### src/rtl/uart_pkg.sv
// Shared types and default byte codes for the button-to-UART message path.
package uart_pkg;

    typedef enum logic [1:0] {
        IDLE,
        HOLD,
        REPEAT
    } btn_state_t;

    localparam logic [7:0] PRESS_CODE_DEF   = 8'h50;
    localparam logic [7:0] RELEASE_CODE_DEF = 8'h52;
    localparam logic [7:0] REPEAT_CODE_DEF  = 8'h2B;

    function automatic int max_int(input int a, input int b);
        return (a > b) ? a : b;
    endfunction

endpackage

### src/rtl/tx_hold_reg.sv
// One-entry valid/ready output register; a load is taken when empty or on a handshake cycle.
// A load offered while full and stalled is dropped and flagged by a one-cycle overrun pulse.
module tx_hold_reg #(
    parameter int W = 8
) (
    input  logic         clk,
    input  logic         rst,
    input  logic         load_vld,
    input  logic [W-1:0] load_dat,
    output logic         load_ok,
    output logic [W-1:0] out_dat,
    output logic         out_vld,
    input  logic         out_rdy,
    output logic         overrun
);

    logic xfer;

    assign xfer    = out_vld & out_rdy;
    assign load_ok = load_vld & (~out_vld | out_rdy);

    always_ff @(posedge clk) begin
        if (rst) begin
            out_dat <= '0;
            out_vld <= 1'b0;
            overrun <= 1'b0;
        end else begin
            overrun <= load_vld & out_vld & ~out_rdy;
            if (load_ok) begin
                out_dat <= load_dat;
                out_vld <= 1'b1;
            end else if (xfer) begin
                out_vld <= 1'b0;
            end
        end
    end

endmodule

### src/rtl/button_tx_ctrl.sv
// Turns debounced button edges and hold time into PRESS/RELEASE/REPEAT bytes for the UART TX.
// Events reach tx_valid at the edge that first samples the new button level.
module button_tx_ctrl
    import uart_pkg::*;
#(
    parameter int          HOLD_CYCLES   = 100,
    parameter int          REPEAT_CYCLES = 20,
    parameter logic [7:0]  PRESS_CODE    = PRESS_CODE_DEF,
    parameter logic [7:0]  RELEASE_CODE  = RELEASE_CODE_DEF,
    parameter logic [7:0]  REPEAT_CODE   = REPEAT_CODE_DEF
) (
    input  logic       clk,
    input  logic       RST,
    input  logic       en,
    input  logic       button_in,
    output logic [7:0] tx_data,
    output logic       tx_valid,
    input  logic       tx_ready,
    output logic       overrun,
    output logic [7:0] press_count
);

    localparam int CNT_W = $clog2(max_int(HOLD_CYCLES, REPEAT_CYCLES));
    localparam logic [CNT_W-1:0] HOLD_LAST   = CNT_W'(HOLD_CYCLES - 1);
    localparam logic [CNT_W-1:0] REPEAT_LAST = CNT_W'(REPEAT_CYCLES - 1);

    logic             btn_q;
    logic             btn_press;
    logic             btn_release;
    btn_state_t       state;
    btn_state_t       state_nxt;
    logic [CNT_W-1:0] cnt;
    logic [CNT_W-1:0] cnt_nxt;
    logic             evt_vld;
    logic [7:0]       evt_dat;
    logic             evt_press;
    logic             load_ok;

    // Button is active low: a press is a 1->0 transition.
    assign btn_press   = btn_q & ~button_in;
    assign btn_release = ~btn_q & button_in;

    always_comb begin
        state_nxt = state;
        cnt_nxt   = cnt;
        evt_vld   = 1'b0;
        evt_dat   = 8'h00;
        evt_press = 1'b0;
        if (!en) begin
            state_nxt = IDLE;
            cnt_nxt   = '0;
        end else begin
            case (state)
                IDLE: begin
                    if (btn_press) begin
                        evt_vld   = 1'b1;
                        evt_dat   = PRESS_CODE;
                        evt_press = 1'b1;
                        state_nxt = HOLD;
                        cnt_nxt   = '0;
                    end
                end
                HOLD, REPEAT: begin
                    // Release wins over a repeat falling due in the same cycle.
                    if (btn_release) begin
                        evt_vld   = 1'b1;
                        evt_dat   = RELEASE_CODE;
                        state_nxt = IDLE;
                        cnt_nxt   = '0;
                    end else if (cnt == ((state == HOLD) ? HOLD_LAST : REPEAT_LAST)) begin
                        evt_vld   = 1'b1;
                        evt_dat   = REPEAT_CODE;
                        state_nxt = REPEAT;
                        cnt_nxt   = '0;
                    end else begin
                        cnt_nxt = cnt + CNT_W'(1);
                    end
                end
                default: begin
                    state_nxt = IDLE;
                    cnt_nxt   = '0;
                end
            endcase
        end
    end

    always_ff @(posedge clk) begin
        if (RST) begin
            btn_q       <= 1'b1;
            state       <= IDLE;
            cnt         <= '0;
            press_count <= 8'h00;
        end else begin
            btn_q <= button_in;
            state <= state_nxt;
            cnt   <= cnt_nxt;
            if (evt_press && load_ok) begin
                press_count <= press_count + 8'd1;
            end
        end
    end

    tx_hold_reg #(
        .W(8)
    ) u_hold (
        .clk     (clk),
        .rst     (RST),
        .load_vld(evt_vld),
        .load_dat(evt_dat),
        .load_ok (load_ok),
        .out_dat (tx_data),
        .out_vld (tx_valid),
        .out_rdy (tx_ready),
        .overrun (overrun)
    );

endmodule

### config.mk
export PLATFORM = ihp-sg13g2
export DESIGN_NAME = button_tx_ctrl
export DESIGN_NICKNAME = d
export VERILOG_FILES = /design/src/rtl/uart_pkg.sv /design/src/rtl/tx_hold_reg.sv /design/src/rtl/button_tx_ctrl.sv
export SDC_FILE = /design/constraint.sdc
export NUM_CORES = 1
export LEC_CHECK = 0
export BUFFER_PORTS_ARGS = -buffer_cell sg13g2_buf_4
export CORE_MARGIN = 20
export CORE_UTILIZATION = 47
export DETAILED_ROUTE_END_ITERATION = 6
export PLACE_DENSITY = 0.66
export SYNTH_ARGS = -nofsm -noshare
export SYNTH_HDL_FRONTEND = slang
export SYNTH_SLANG_ARGS = --single-unit
### constraint.sdc
create_clock -name clk -period 1.6 [get_ports clk]
set_clock_uncertainty 0.05 [all_clocks]
set_input_delay 0.32 -clock clk [delete_from_list [all_inputs] [get_ports clk]]
set_output_delay 0.32 -clock clk [all_outputs]
set_load 0.03 [all_outputs]
==> results of run 1 <==
## kinds of logic after synthesis
logic type / Yosys count / share of synthesized area (%)
simple gates: 66 / 26.1
flops: 23 / 49.8
compound gates: 17 / 7.62
xor+xnor: 14 / 8.99
buf+inv: 14 / 5.14
mux: 2 / 1.69
other cells: 2 / 0.642
## report_power, final
group	internal (W)	switching [W]	total, W
Sequential	0.000780	0.00000479	0.000785
Clock	0.0000643	0.000116	0.000180
Combinational	0.0000287	0.0000447	0.0000734
Total	0.000873	0.000165	0.00104
## per-stage QoR
stage               setup slack (ps)  power (W)  hold WS [ps]
detailed placement               159   0.000872           265
floorplan                        420   0.000850           264
CTS                              247    0.00105           260
finish                           259    0.00104           268
global placement                 206   0.000871           265
global route                     117    0.00107           244
## area by class of cell
cell class	instances	area, sq um
clock buffer	5	45.4
clock inverter	1	5.44
fill	256	1740
inverter	5	27.2
multi-input combinational	99	1000
sequential	23	1130
tie	25	181
timing repair buffer	23	312
## flip-flops by register name, summed over array words and instances (netlist names)
register        count
cnt                 7
u_hold.out_dat      3
state               2
press_count         8
u_hold.overrun      1
btn_q               1
u_hold.out_vld      1
## per-layer routing
layer   global-route usage, %  part of all wire (%)  up-vias
Metal1                      -                     -      535
Metal2                   11.2                    51      400
Metal3                   7.06                    48        4
Metal4                      0                   1.3        0
Metal5                      0                     0        -
## worst paths after layout
kind                       start  slack [ps]        endpoint
setup / recovery        state[1]         260  press_count[3]
hold / removal         button_in         270           btn_q
setup reg to reg        state[1]         260  press_count[3]
hold reg to reg   press_count[7]         280  press_count[7]
## placed cells by master, fill, tap and decap left out, types with 2 or more instances in the layout
master / instances
tiehi: 23
inv_1: 6
a21o_1: 3
xor2_1: 4
xnor2_1: 10
a21oi_1: 6
and2_1: 2
or2_1: 4
nand2b_1: 6
tielo: 2
buf_4: 20
nand2_1: 8
o21ai_1: 4
a22oi_1: 4
nor3_1: 6
nor4_1: 4
buf_1: 3
nor2_1: 19
nand3_1: 2
nor2b_1: 7
dfrbpq_1: 23
buf_2: 5
nand4_1: 3
## worst register-to-register path: stages (launching register included)
cell,delay (ps)
dfrbpq_1,270
nor2_2,130
nand4_1,310
buf_1,160
nor3_1,140
xnor2_1,120
nor2_1,50
==> results_dict.tcl, run 1 <==
set metrics [dict create \
    synth_warnings 1 \
    drv_slew 0 \
    synthCells 138 \
    first_global_vias 984 \
    place_area_sq_um 2650 \
    n_antenna_cell 0 \
    drtPass1Iterations 2 \
    layout.cells.non_filler 181 \
    synth_commonest_cells "dfrbpq_1 (23), nor2_1 (19), xnor2_1 (10)" \
    htree_levels 2 \
    start_util_pct 50.9 \
    yosysTopAreaCellShare_pct 49.8 \
    coreArea_sq_um 4440 \
    critPathTopFamily "simple AND/OR/NAND/NOR gates" \
    route.antenna.remaining_nets 0 \
    num_rows 17 \
    metal4_length_um 45 \
    critical_path_buf_inv_count 1 \
    grt_pass1_wl_um 5920 \
    cp-end-kind "register" \
    finalWirelength_um 3540 \
    wl_metal2_um 1810 \
    cts_buffer_depth 2 \
    io_pins 23 \
    rsz0062_at_grt "no" \
    fmax_mhz 746 \
    taps 0 \
    crit_required_ps 1630 \
    crit_path_max_incr_delay_ps 310 \
    grt_max_degree 9 \
    post-cts-setup-buffers 0 \
    yosysTopAreaCell "dfrbpq_1" \
    synth.yosys.seq_area_share_pct 49.8 \
    grt_use_total_pct 4.42 \
    gp_congestion 0.514 \
    synth_area_sq_um 2260 \
    cts_tree "done" \
    finalSetupTns_ps 0 \
    nets 187 \
    synth_ff_type "dfrbpq_1" \
    clkTransAtPathRegs_ps 60 \
    avgSynthCellArea_sq_um 16.4 \
    place_inst 175 \
    relSlewSlack_pct 87.0 \
    synth.most_common_cell "dfrbpq_1" \
    tightest_slew_ps 325 \
    critPathSlowestCell "nand4_1" \
    drc 0 \
    fin_crit_sh_pct 83.8 \
    cts.sinks 23 \
    cp.arrival_ps 1370 \
    cts_root_buffer "buf_2" \
    cts_buffers 5 \
    overflow 0 \
    wl_per_cell_um 19.6 \
    hold_viol 0 \
    utilization_pct 60.8 \
    drv_fanout 0 \
    power_density_nw_per_um2 384 \
    hold_path.class "in -> reg" \
    insertion_delay_ps 200 \
    final_area_sq_um 2700 \
    antenna_found_initial 0 \
    area_delta_synth_final_pct 19.5 \
    drt_iter0_drc 25 \
    vias 939 \
    io_buffer_count 20 \
    hpwl_um 2820 \
    synthTopCellsByArea "dfrbpq_1 (50%), xnor2_1 (6.4%), nor2_1 (6.1%), nor2b_1 (2.8%), nand2_1 (2.6%)" \
    worstPathMaxFanout 8 \
    drive_gt1_share_pct 16.0 \
    cp-start-kind "register" \
    wl_metal3_um 1680 \
    reg2reg_depth 6 \
    ys_ff_latch 23 \
    hold_buffers 0 \
    cap_violations 0 \
    die_h_um 109 \
    drt-vias-per-instance 5.19 \
    cp.depth 6 \
    setup_viol 0 \
    crit_chain "nor2_2 -> nand4_1 -> buf_1 -> nor3_1 -> xnor2_1 -> nor2_1" \
    fp.dieW_um 109 \
    path_class "reg -> reg" \
    synth_cell_types 30 \
    die_area_sq_um 12000 \
    leakagePower_nw 118 \
    final.min_clock_period_ps 1340 \
    peakVddDrop_mv 2.50 \
    cts_resized 0 \
    status "complete, no violations" \
    whs_path_depth 2 \
]
(Power assumes the default switching activity.)
==> inputs of run 2 (changes only) <==
--- a/config.mk
+++ b/config.mk
@@ -5,6 +5,7 @@
 export SDC_FILE = /design/constraint.sdc
 export NUM_CORES = 1
 export LEC_CHECK = 0
+export ABC_AREA = 1
 export BUFFER_PORTS_ARGS = -buffer_cell sg13g2_buf_4
 export CORE_MARGIN = 20
 export CORE_UTILIZATION = 47
==> constraint.sdc (replaced) <==
create_clock -name clk -period 1.25 [get_ports clk]
set_clock_uncertainty 0.05 [all_clocks]
set_input_delay 0.25 -clock clk [delete_from_list [all_inputs] [get_ports clk]]
set_output_delay 0.25 -clock clk [all_outputs]
set_load 0.03 [all_outputs]
==> results_dict.tcl, run 2 <==
set metrics [dict create \
    status "complete, no violations" \
    area_delta_synth_final_pct 22.9 \
    crit_path_max_incr_delay_ps 230 \
    synth.yosys.seq_area_share_pct 50.7 \
    die_area_sq_um 11800 \
    synth.most_common_cell "nand2_1" \
    grt_use_total_pct 4.69 \
    critPathSlowestCell "dfrbpq_1" \
    overflow 0 \
    tightest_slew_ps 269 \
    fin_ws_ps 97.6 \
    largest-register "press_count" \
    layout_commonest_cell "nand2_1" \
    power_density_nw_per_um2 485 \
    cts_buffers 5 \
    final.min_clock_period_ps 1150 \
    synthSimpleGateAreaFrac_pct 33.6 \
    io_buffer_count 20 \
    yosysTopAreaCellShare_pct 50.7 \
    sw_frac_of_total_pct 16.2 \
    synthTopCellsByArea "dfrbpq_1 (51%), nand2_1 (9.2%), nor2_1 (8.8%), inv_1 (4.9%), nor3_1 (4.9%)" \
    cp-end-kind "register" \
    start_util_pct 50.7 \
    largest_reg_flops 8 \
    n_antenna_cell 0 \
    nets 213 \
    cts.sinks 23 \
    wl_per_cell_um 17.8 \
    critPathTopFamily "simple AND/OR/NAND/NOR gates" \
    die_h_um 109 \
    setup_viol 0 \
    fmax_mhz 868 \
    fillers 247 \
    taps 0 \
    worstPathMaxFanout 6 \
    synthCells 158 \
    first_global_vias 1092 \
    clkTransAtPathRegs_ps 70 \
    p_seq_share_pct 75.7 \
    grt_pass1_wl_um 6180 \
    cts_buffer_depth 2 \
    crit_chain "nor2_2 -> nand3_1 -> nor2_2 -> nand2_2 -> nor2_1 -> nor2_1 -> nor3_1" \
    hold_buffers 0 \
    cp.arrival_ps 1170 \
    grt_max_degree 9 \
    leakagePower_nw 112 \
    regArea_sq_um 1130 \
    r2r_slack_ps 100 \
    hold_path.class "in -> reg" \
    drt-vias-per-instance 5.03 \
    top_regs "press_count x8, cnt x7, u_hold.out_dat x3" \
    critical_path_buf_inv_count 0 \
    hold_viol 0 \
    power_switching_w 0.000214 \
    dp_slack_ps 36.6 \
    synth_area_sq_um 2220 \
    synth_ff_type "dfrbpq_1" \
    finalSetupTns_ps 0 \
    drt_iter0_drc 44 \
    fp.dieW_um 109 \
    cts_root_buffer "buf_2" \
    cap_violations 0 \
    drv_fanout 0 \
    synth_warnings 1 \
    io_pins 23 \
    ys_ff_latch 23 \
    synth-compound-area-share_pct 5.72 \
    gp_congestion 0.502 \
    most-common-layout-cells "nand2_1 (28), nor2_1 (27), dfrbpq_1 (23), tiehi (23), inv_1 (21)" \
    synth_comb_area_leader "simple AND/OR/NAND/NOR gates" \
    drtPass1Iterations 4 \
    combPwrFrac_pct 6.5 \
    fin_crit_sh_pct 92.2 \
    coreArea_sq_um 4380 \
    relSlewSlack_pct 89.3 \
    htree_levels 2 \
    vias 1042 \
    cp-start-kind "register" \
    antenna_found_initial 0 \
    crit_required_ps 1270 \
    num_rows 17 \
    cts_tree "done" \
    finalWirelength_um 3690 \
    avgSynthCellArea_sq_um 14.1 \
    post-cts-setup-buffers 0 \
    cts_resized 0 \
    synth_xor_area_share_pct 1.96 \
    hpwl_um 3040 \
    multiInputGateArea_sq_um 916 \
    drv_slew 0 \
    power.internal_w 0.00111 \
    insertion_delay_ps 210 \
    synth_commonest_cells "nand2_1 (28), nor2_1 (27), dfrbpq_1 (23)" \
    path_class "reg -> reg" \
    drive_gt1_share_pct 16.9 \
    rsz0062_at_grt "no" \
    drc 0 \
    route.antenna.remaining_nets 0 \
    muxShareOfSynthArea_pct 0 \
    synth_cell_types 20 \
    yosysTopAreaCell "dfrbpq_1" \
    clkPwrFrac_pct 17.8 \
    peakVddDrop_mv 5.00 \
]
-- run 2: changes by cell type after synthesis, moves of 5 or more --
cell	change
nor3_1	+6
nor2_1	+8
xnor2_1	-7
nand2_1	+20
inv_1	+15
nand2b_1	-5
nor2b_1	-5
-- run 2: final timing paths --
kind / end / cells past startpoint / startpoint
hold / removal: btn_q / 3 / button_in
hold reg to reg: u_hold.out_dat[1] / 2 / u_hold.out_dat[1]
setup reg to reg: press_count[2] / 7 / state[0]
setup / recovery: press_count[2] / 7 / state[0]
-- run 2: final cells by class --
| type | count | area share, % |
|---|---|---|
| Clock buffer | 5 | 1.66 |
| Multi-Input combinational cell | 106 | 33.6 |
| Tie cell | 25 | 6.65 |
| Sequential cell | 23 | 41.3 |
| Inverter | 21 | 4.39 |
| Timing Repair Buffer | 26 | 12.2 |
| Clock inverter | 1 | 0.199 |
-- run 2: kinds of logic (layout without fill, tap and decap cells) --
| logic type | after synthesis | count (layout) |
|---|---|---|
| flops | 23 | 23 |
| buf+inv | 27 | 53 |
| other cells | 2 | 25 |
| simple gates | 89 | 89 |
| xor+xnor | 3 | 3 |
| compound gates | 14 | 14 |
-- run 2: worst register-to-register path, stage by stage (launching register included) --
cell and delay (ps):
dfrbpq_1 230, nor2_2 100, nand3_1 130, nor2_2 170, nand2_2 100, nor2_1 100
nor2_1 60, nor3_1 80
-- run 2: power groups by stage --
stage / registers (W) / logic (W) / clock network (W)
final: 0.00100 / 0.0000855 / 0.000236
after global routing: 0.00100 / 0.0000952 / 0.000275
after CTS: 0.00100 / 0.0000849 / 0.000246
after detailed placement: 0.00102 / 0.0000848 / 0
after global placement: 0.00102 / 0.0000841 / 0
after floorplan: 0.00103 / 0.0000482 / 0
-- run 2: metrics by stage --
step                      util [%]  hold WS (ps)  std cells  total power (W)  area, sq um
final                         62.3           155        207          0.00132         2730
after global routing          62.3           128        207          0.00137         2730
after CTS                     62.3           143        207          0.00133         2730
after detailed placement      61.1           253        201          0.00111         2680
after global placement        61.1           251        201          0.00111         2680
after floorplan                  -           245        181          0.00108         2390
-- run 2: metal layers --
layer   global-route usage [%]  vias to the layer above  routed length [um]
Metal2                    11.9                      443                2090
Metal5                       0                        -                   0
Metal4                       0                        0                  27
Metal1                       -                      589                   -
Metal3                    7.41                       10                1570
==> inputs of run 3 (changes only) <==
--- a/config.mk
+++ b/config.mk
@@ -5,7 +5,6 @@
 export SDC_FILE = /design/constraint.sdc
 export NUM_CORES = 1
 export LEC_CHECK = 0
-export ABC_AREA = 1
 export BUFFER_PORTS_ARGS = -buffer_cell sg13g2_buf_4
 export CORE_MARGIN = 20
 export CORE_UTILIZATION = 47
==> results_dict.tcl, run 3 (same netlist as run 1, synthesis figures left out) <==
set metrics [dict create \
    io_pins 23 \
    p_seq_share_pct 75.0 \
    drc 0 \
    wl_per_cell_um 19.9 \
    peakVddDrop_mv 5.27 \
    clkPwrFrac_pct 17.5 \
    drt-vias-per-instance 5.21 \
    hold_viol 0 \
    fin_crit_sh_pct 92.1 \
    drtPass1Iterations 4 \
    hold_path.class "in -> reg" \
    crit_required_ps 1290 \
    tightest_slew_ps 224 \
    htree_levels 2 \
    gp_congestion 0.517 \
    power.internal_w 0.00112 \
    drv_fanout 0 \
    startpoint "state[1]" \
    start_util_pct 50.9 \
    top_regs "press_count x8, cnt x7, u_hold.out_dat x3" \
    overflow 0 \
    cts_tree "done" \
    r2r_slack_ps 100 \
    clkTransAtPathRegs_ps 70 \
    hold_end "btn_q" \
    cts_root_buffer "buf_2" \
    utilization_pct 62.8 \
    area_delta_synth_final_pct 23.4 \
    cp-end-kind "register" \
    num_rows 17 \
    cts_buffer_depth 2 \
    die_area_sq_um 12000 \
    regArea_sq_um 1130 \
    critPathSlowestCell "dfrbpq_1" \
    fillers 225 \
    cts.sinks 23 \
    relSlewSlack_pct 91.1 \
    leakagePower_nw 117 \
    post-cts-setup-buffers 0 \
    nets 197 \
    grt_use_total_pct 4.84 \
    worstReg2RegStart "state[1]" \
    crit_path_max_incr_delay_ps 250 \
    hold_buffers 0 \
    cts_resized 0 \
    hp-start "button_in" \
    cap_violations 0 \
    drv_slew 0 \
    cp-start-kind "register" \
    drive_gt1_share_pct 17.3 \
    insertion_delay_ps 210 \
    worstPathMaxFanout 5 \
    hpwl_um 3100 \
    die_h_um 109 \
    setup_viol 0 \
    io_buffer_count 20 \
    fin_ws_ps 98.4 \
    fp.dieW_um 109 \
    multiInputGateArea_sq_um 1010 \
    largest_reg_flops 8 \
    status "complete, no violations" \
    whs_path_depth 2 \
    cp_common_cell "a21o_1" \
    coreArea_sq_um 4440 \
    dp_slack_ps -9.02 \
    cts_buffers 5 \
    n_antenna_cell 0 \
    final.min_clock_period_ps 1150 \
    path_class "reg -> reg" \
    vias 996 \
    drt_iter0_drc 63 \
    combPwrFrac_pct 7.5 \
    largest-register "press_count" \
    most-common-layout-cells "dfrbpq_1 (23), tiehi (23), buf_4 (21)" \
    rr_endpoint "u_hold.out_dat[5]" \
    reg2reg_depth 5 \
    grt_pass1_wl_um 6360 \
    first_global_vias 1076 \
    fmax_mhz 868 \
    cp.arrival_ps 1190 \
    crit_chain "buf_1 -> mux2_2 -> a22oi_1 -> a21o_1 -> a21o_1" \
    power_switching_w 0.000216 \
    route.antenna.remaining_nets 0 \
    power_density_nw_per_um2 480 \
    rsz0062_at_grt "no" \
    sw_frac_of_total_pct 16.2 \
    antenna_found_initial 0 \
    finalWirelength_um 3810 \
    grt_max_degree 9 \
    taps 0 \
]
-- run 3: changes by cell type in the layout (fill, tap and decap cells not counted), sizes merged, moves of 6 or more --
cell	before	now
inv	22	6
nor3	15	6
nor2	29	20
buf	31	38
nand2	32	8
nor2b	2	8
xnor2	3	10
-- run 3: routing by layer --
layer   routed length (um)  global-route usage [%]  part of all wire (%)
Metal3                1690                    7.30                    44
Metal2                2060                    12.8                    54
Metal4                  56                       0                   1.5
Metal5                   0                       0                     0
-- run 3: how the worst max path moves through the flow --
stage                              to  slack (ps)
floorplan              press_count[6]         140
global route        u_hold.out_dat[5]           5
detailed placement     press_count[6]          -9
global placement       press_count[6]          40
finish              u_hold.out_dat[5]         100
CTS                    press_count[6]          60
-- run 3: cell type report --
cell class,count,share of cell area (%)
inverter,5,0.976
tie,25,6.51
timing repair buffer,33,14.2
multi-input combinational,99,36.1
clock inverter,1,0.195
clock buffer,5,1.63
sequential,23,40.4
-- run 3: power by group through the flow --
stage          clock network [W]   logic, W  registers, W
2_1_floorplan                  0  0.0000591       0.00103
3_3_place_gp                   0  0.0000981       0.00102
3_5_place_dp                   0  0.0000990       0.00102
4_1_cts                 0.000246  0.0000994       0.00100
5_1_grt                 0.000272   0.000112       0.00100
6_report                0.000234   0.000101       0.00100
-- run 3: metrics by stage --
stage	instance area, sq um	total power, W	hold slack, ps	TNS [ps]	std cells
2_1_floorplan	2430	0.00109	264	0	161
3_3_place_gp	2730	0.00112	267	0	185
3_5_place_dp	2730	0.00112	280	-9.02	185
4_1_cts	2790	0.00135	200	0	191
5_1_grt	2790	0.00139	184	0	191
6_report	2790	0.00134	204	0	191
-- run 3: worst max-delay path, delay by kind of cell (launching register included) --
| kind | cells | cell delay (ps) |
|---|---|---|
| AOI/OAI and AO/OA | 3 | 380 |
| buffers and inverters | 1 | 150 |
| DFF | 1 | 250 |
| muxes | 1 | 200 |
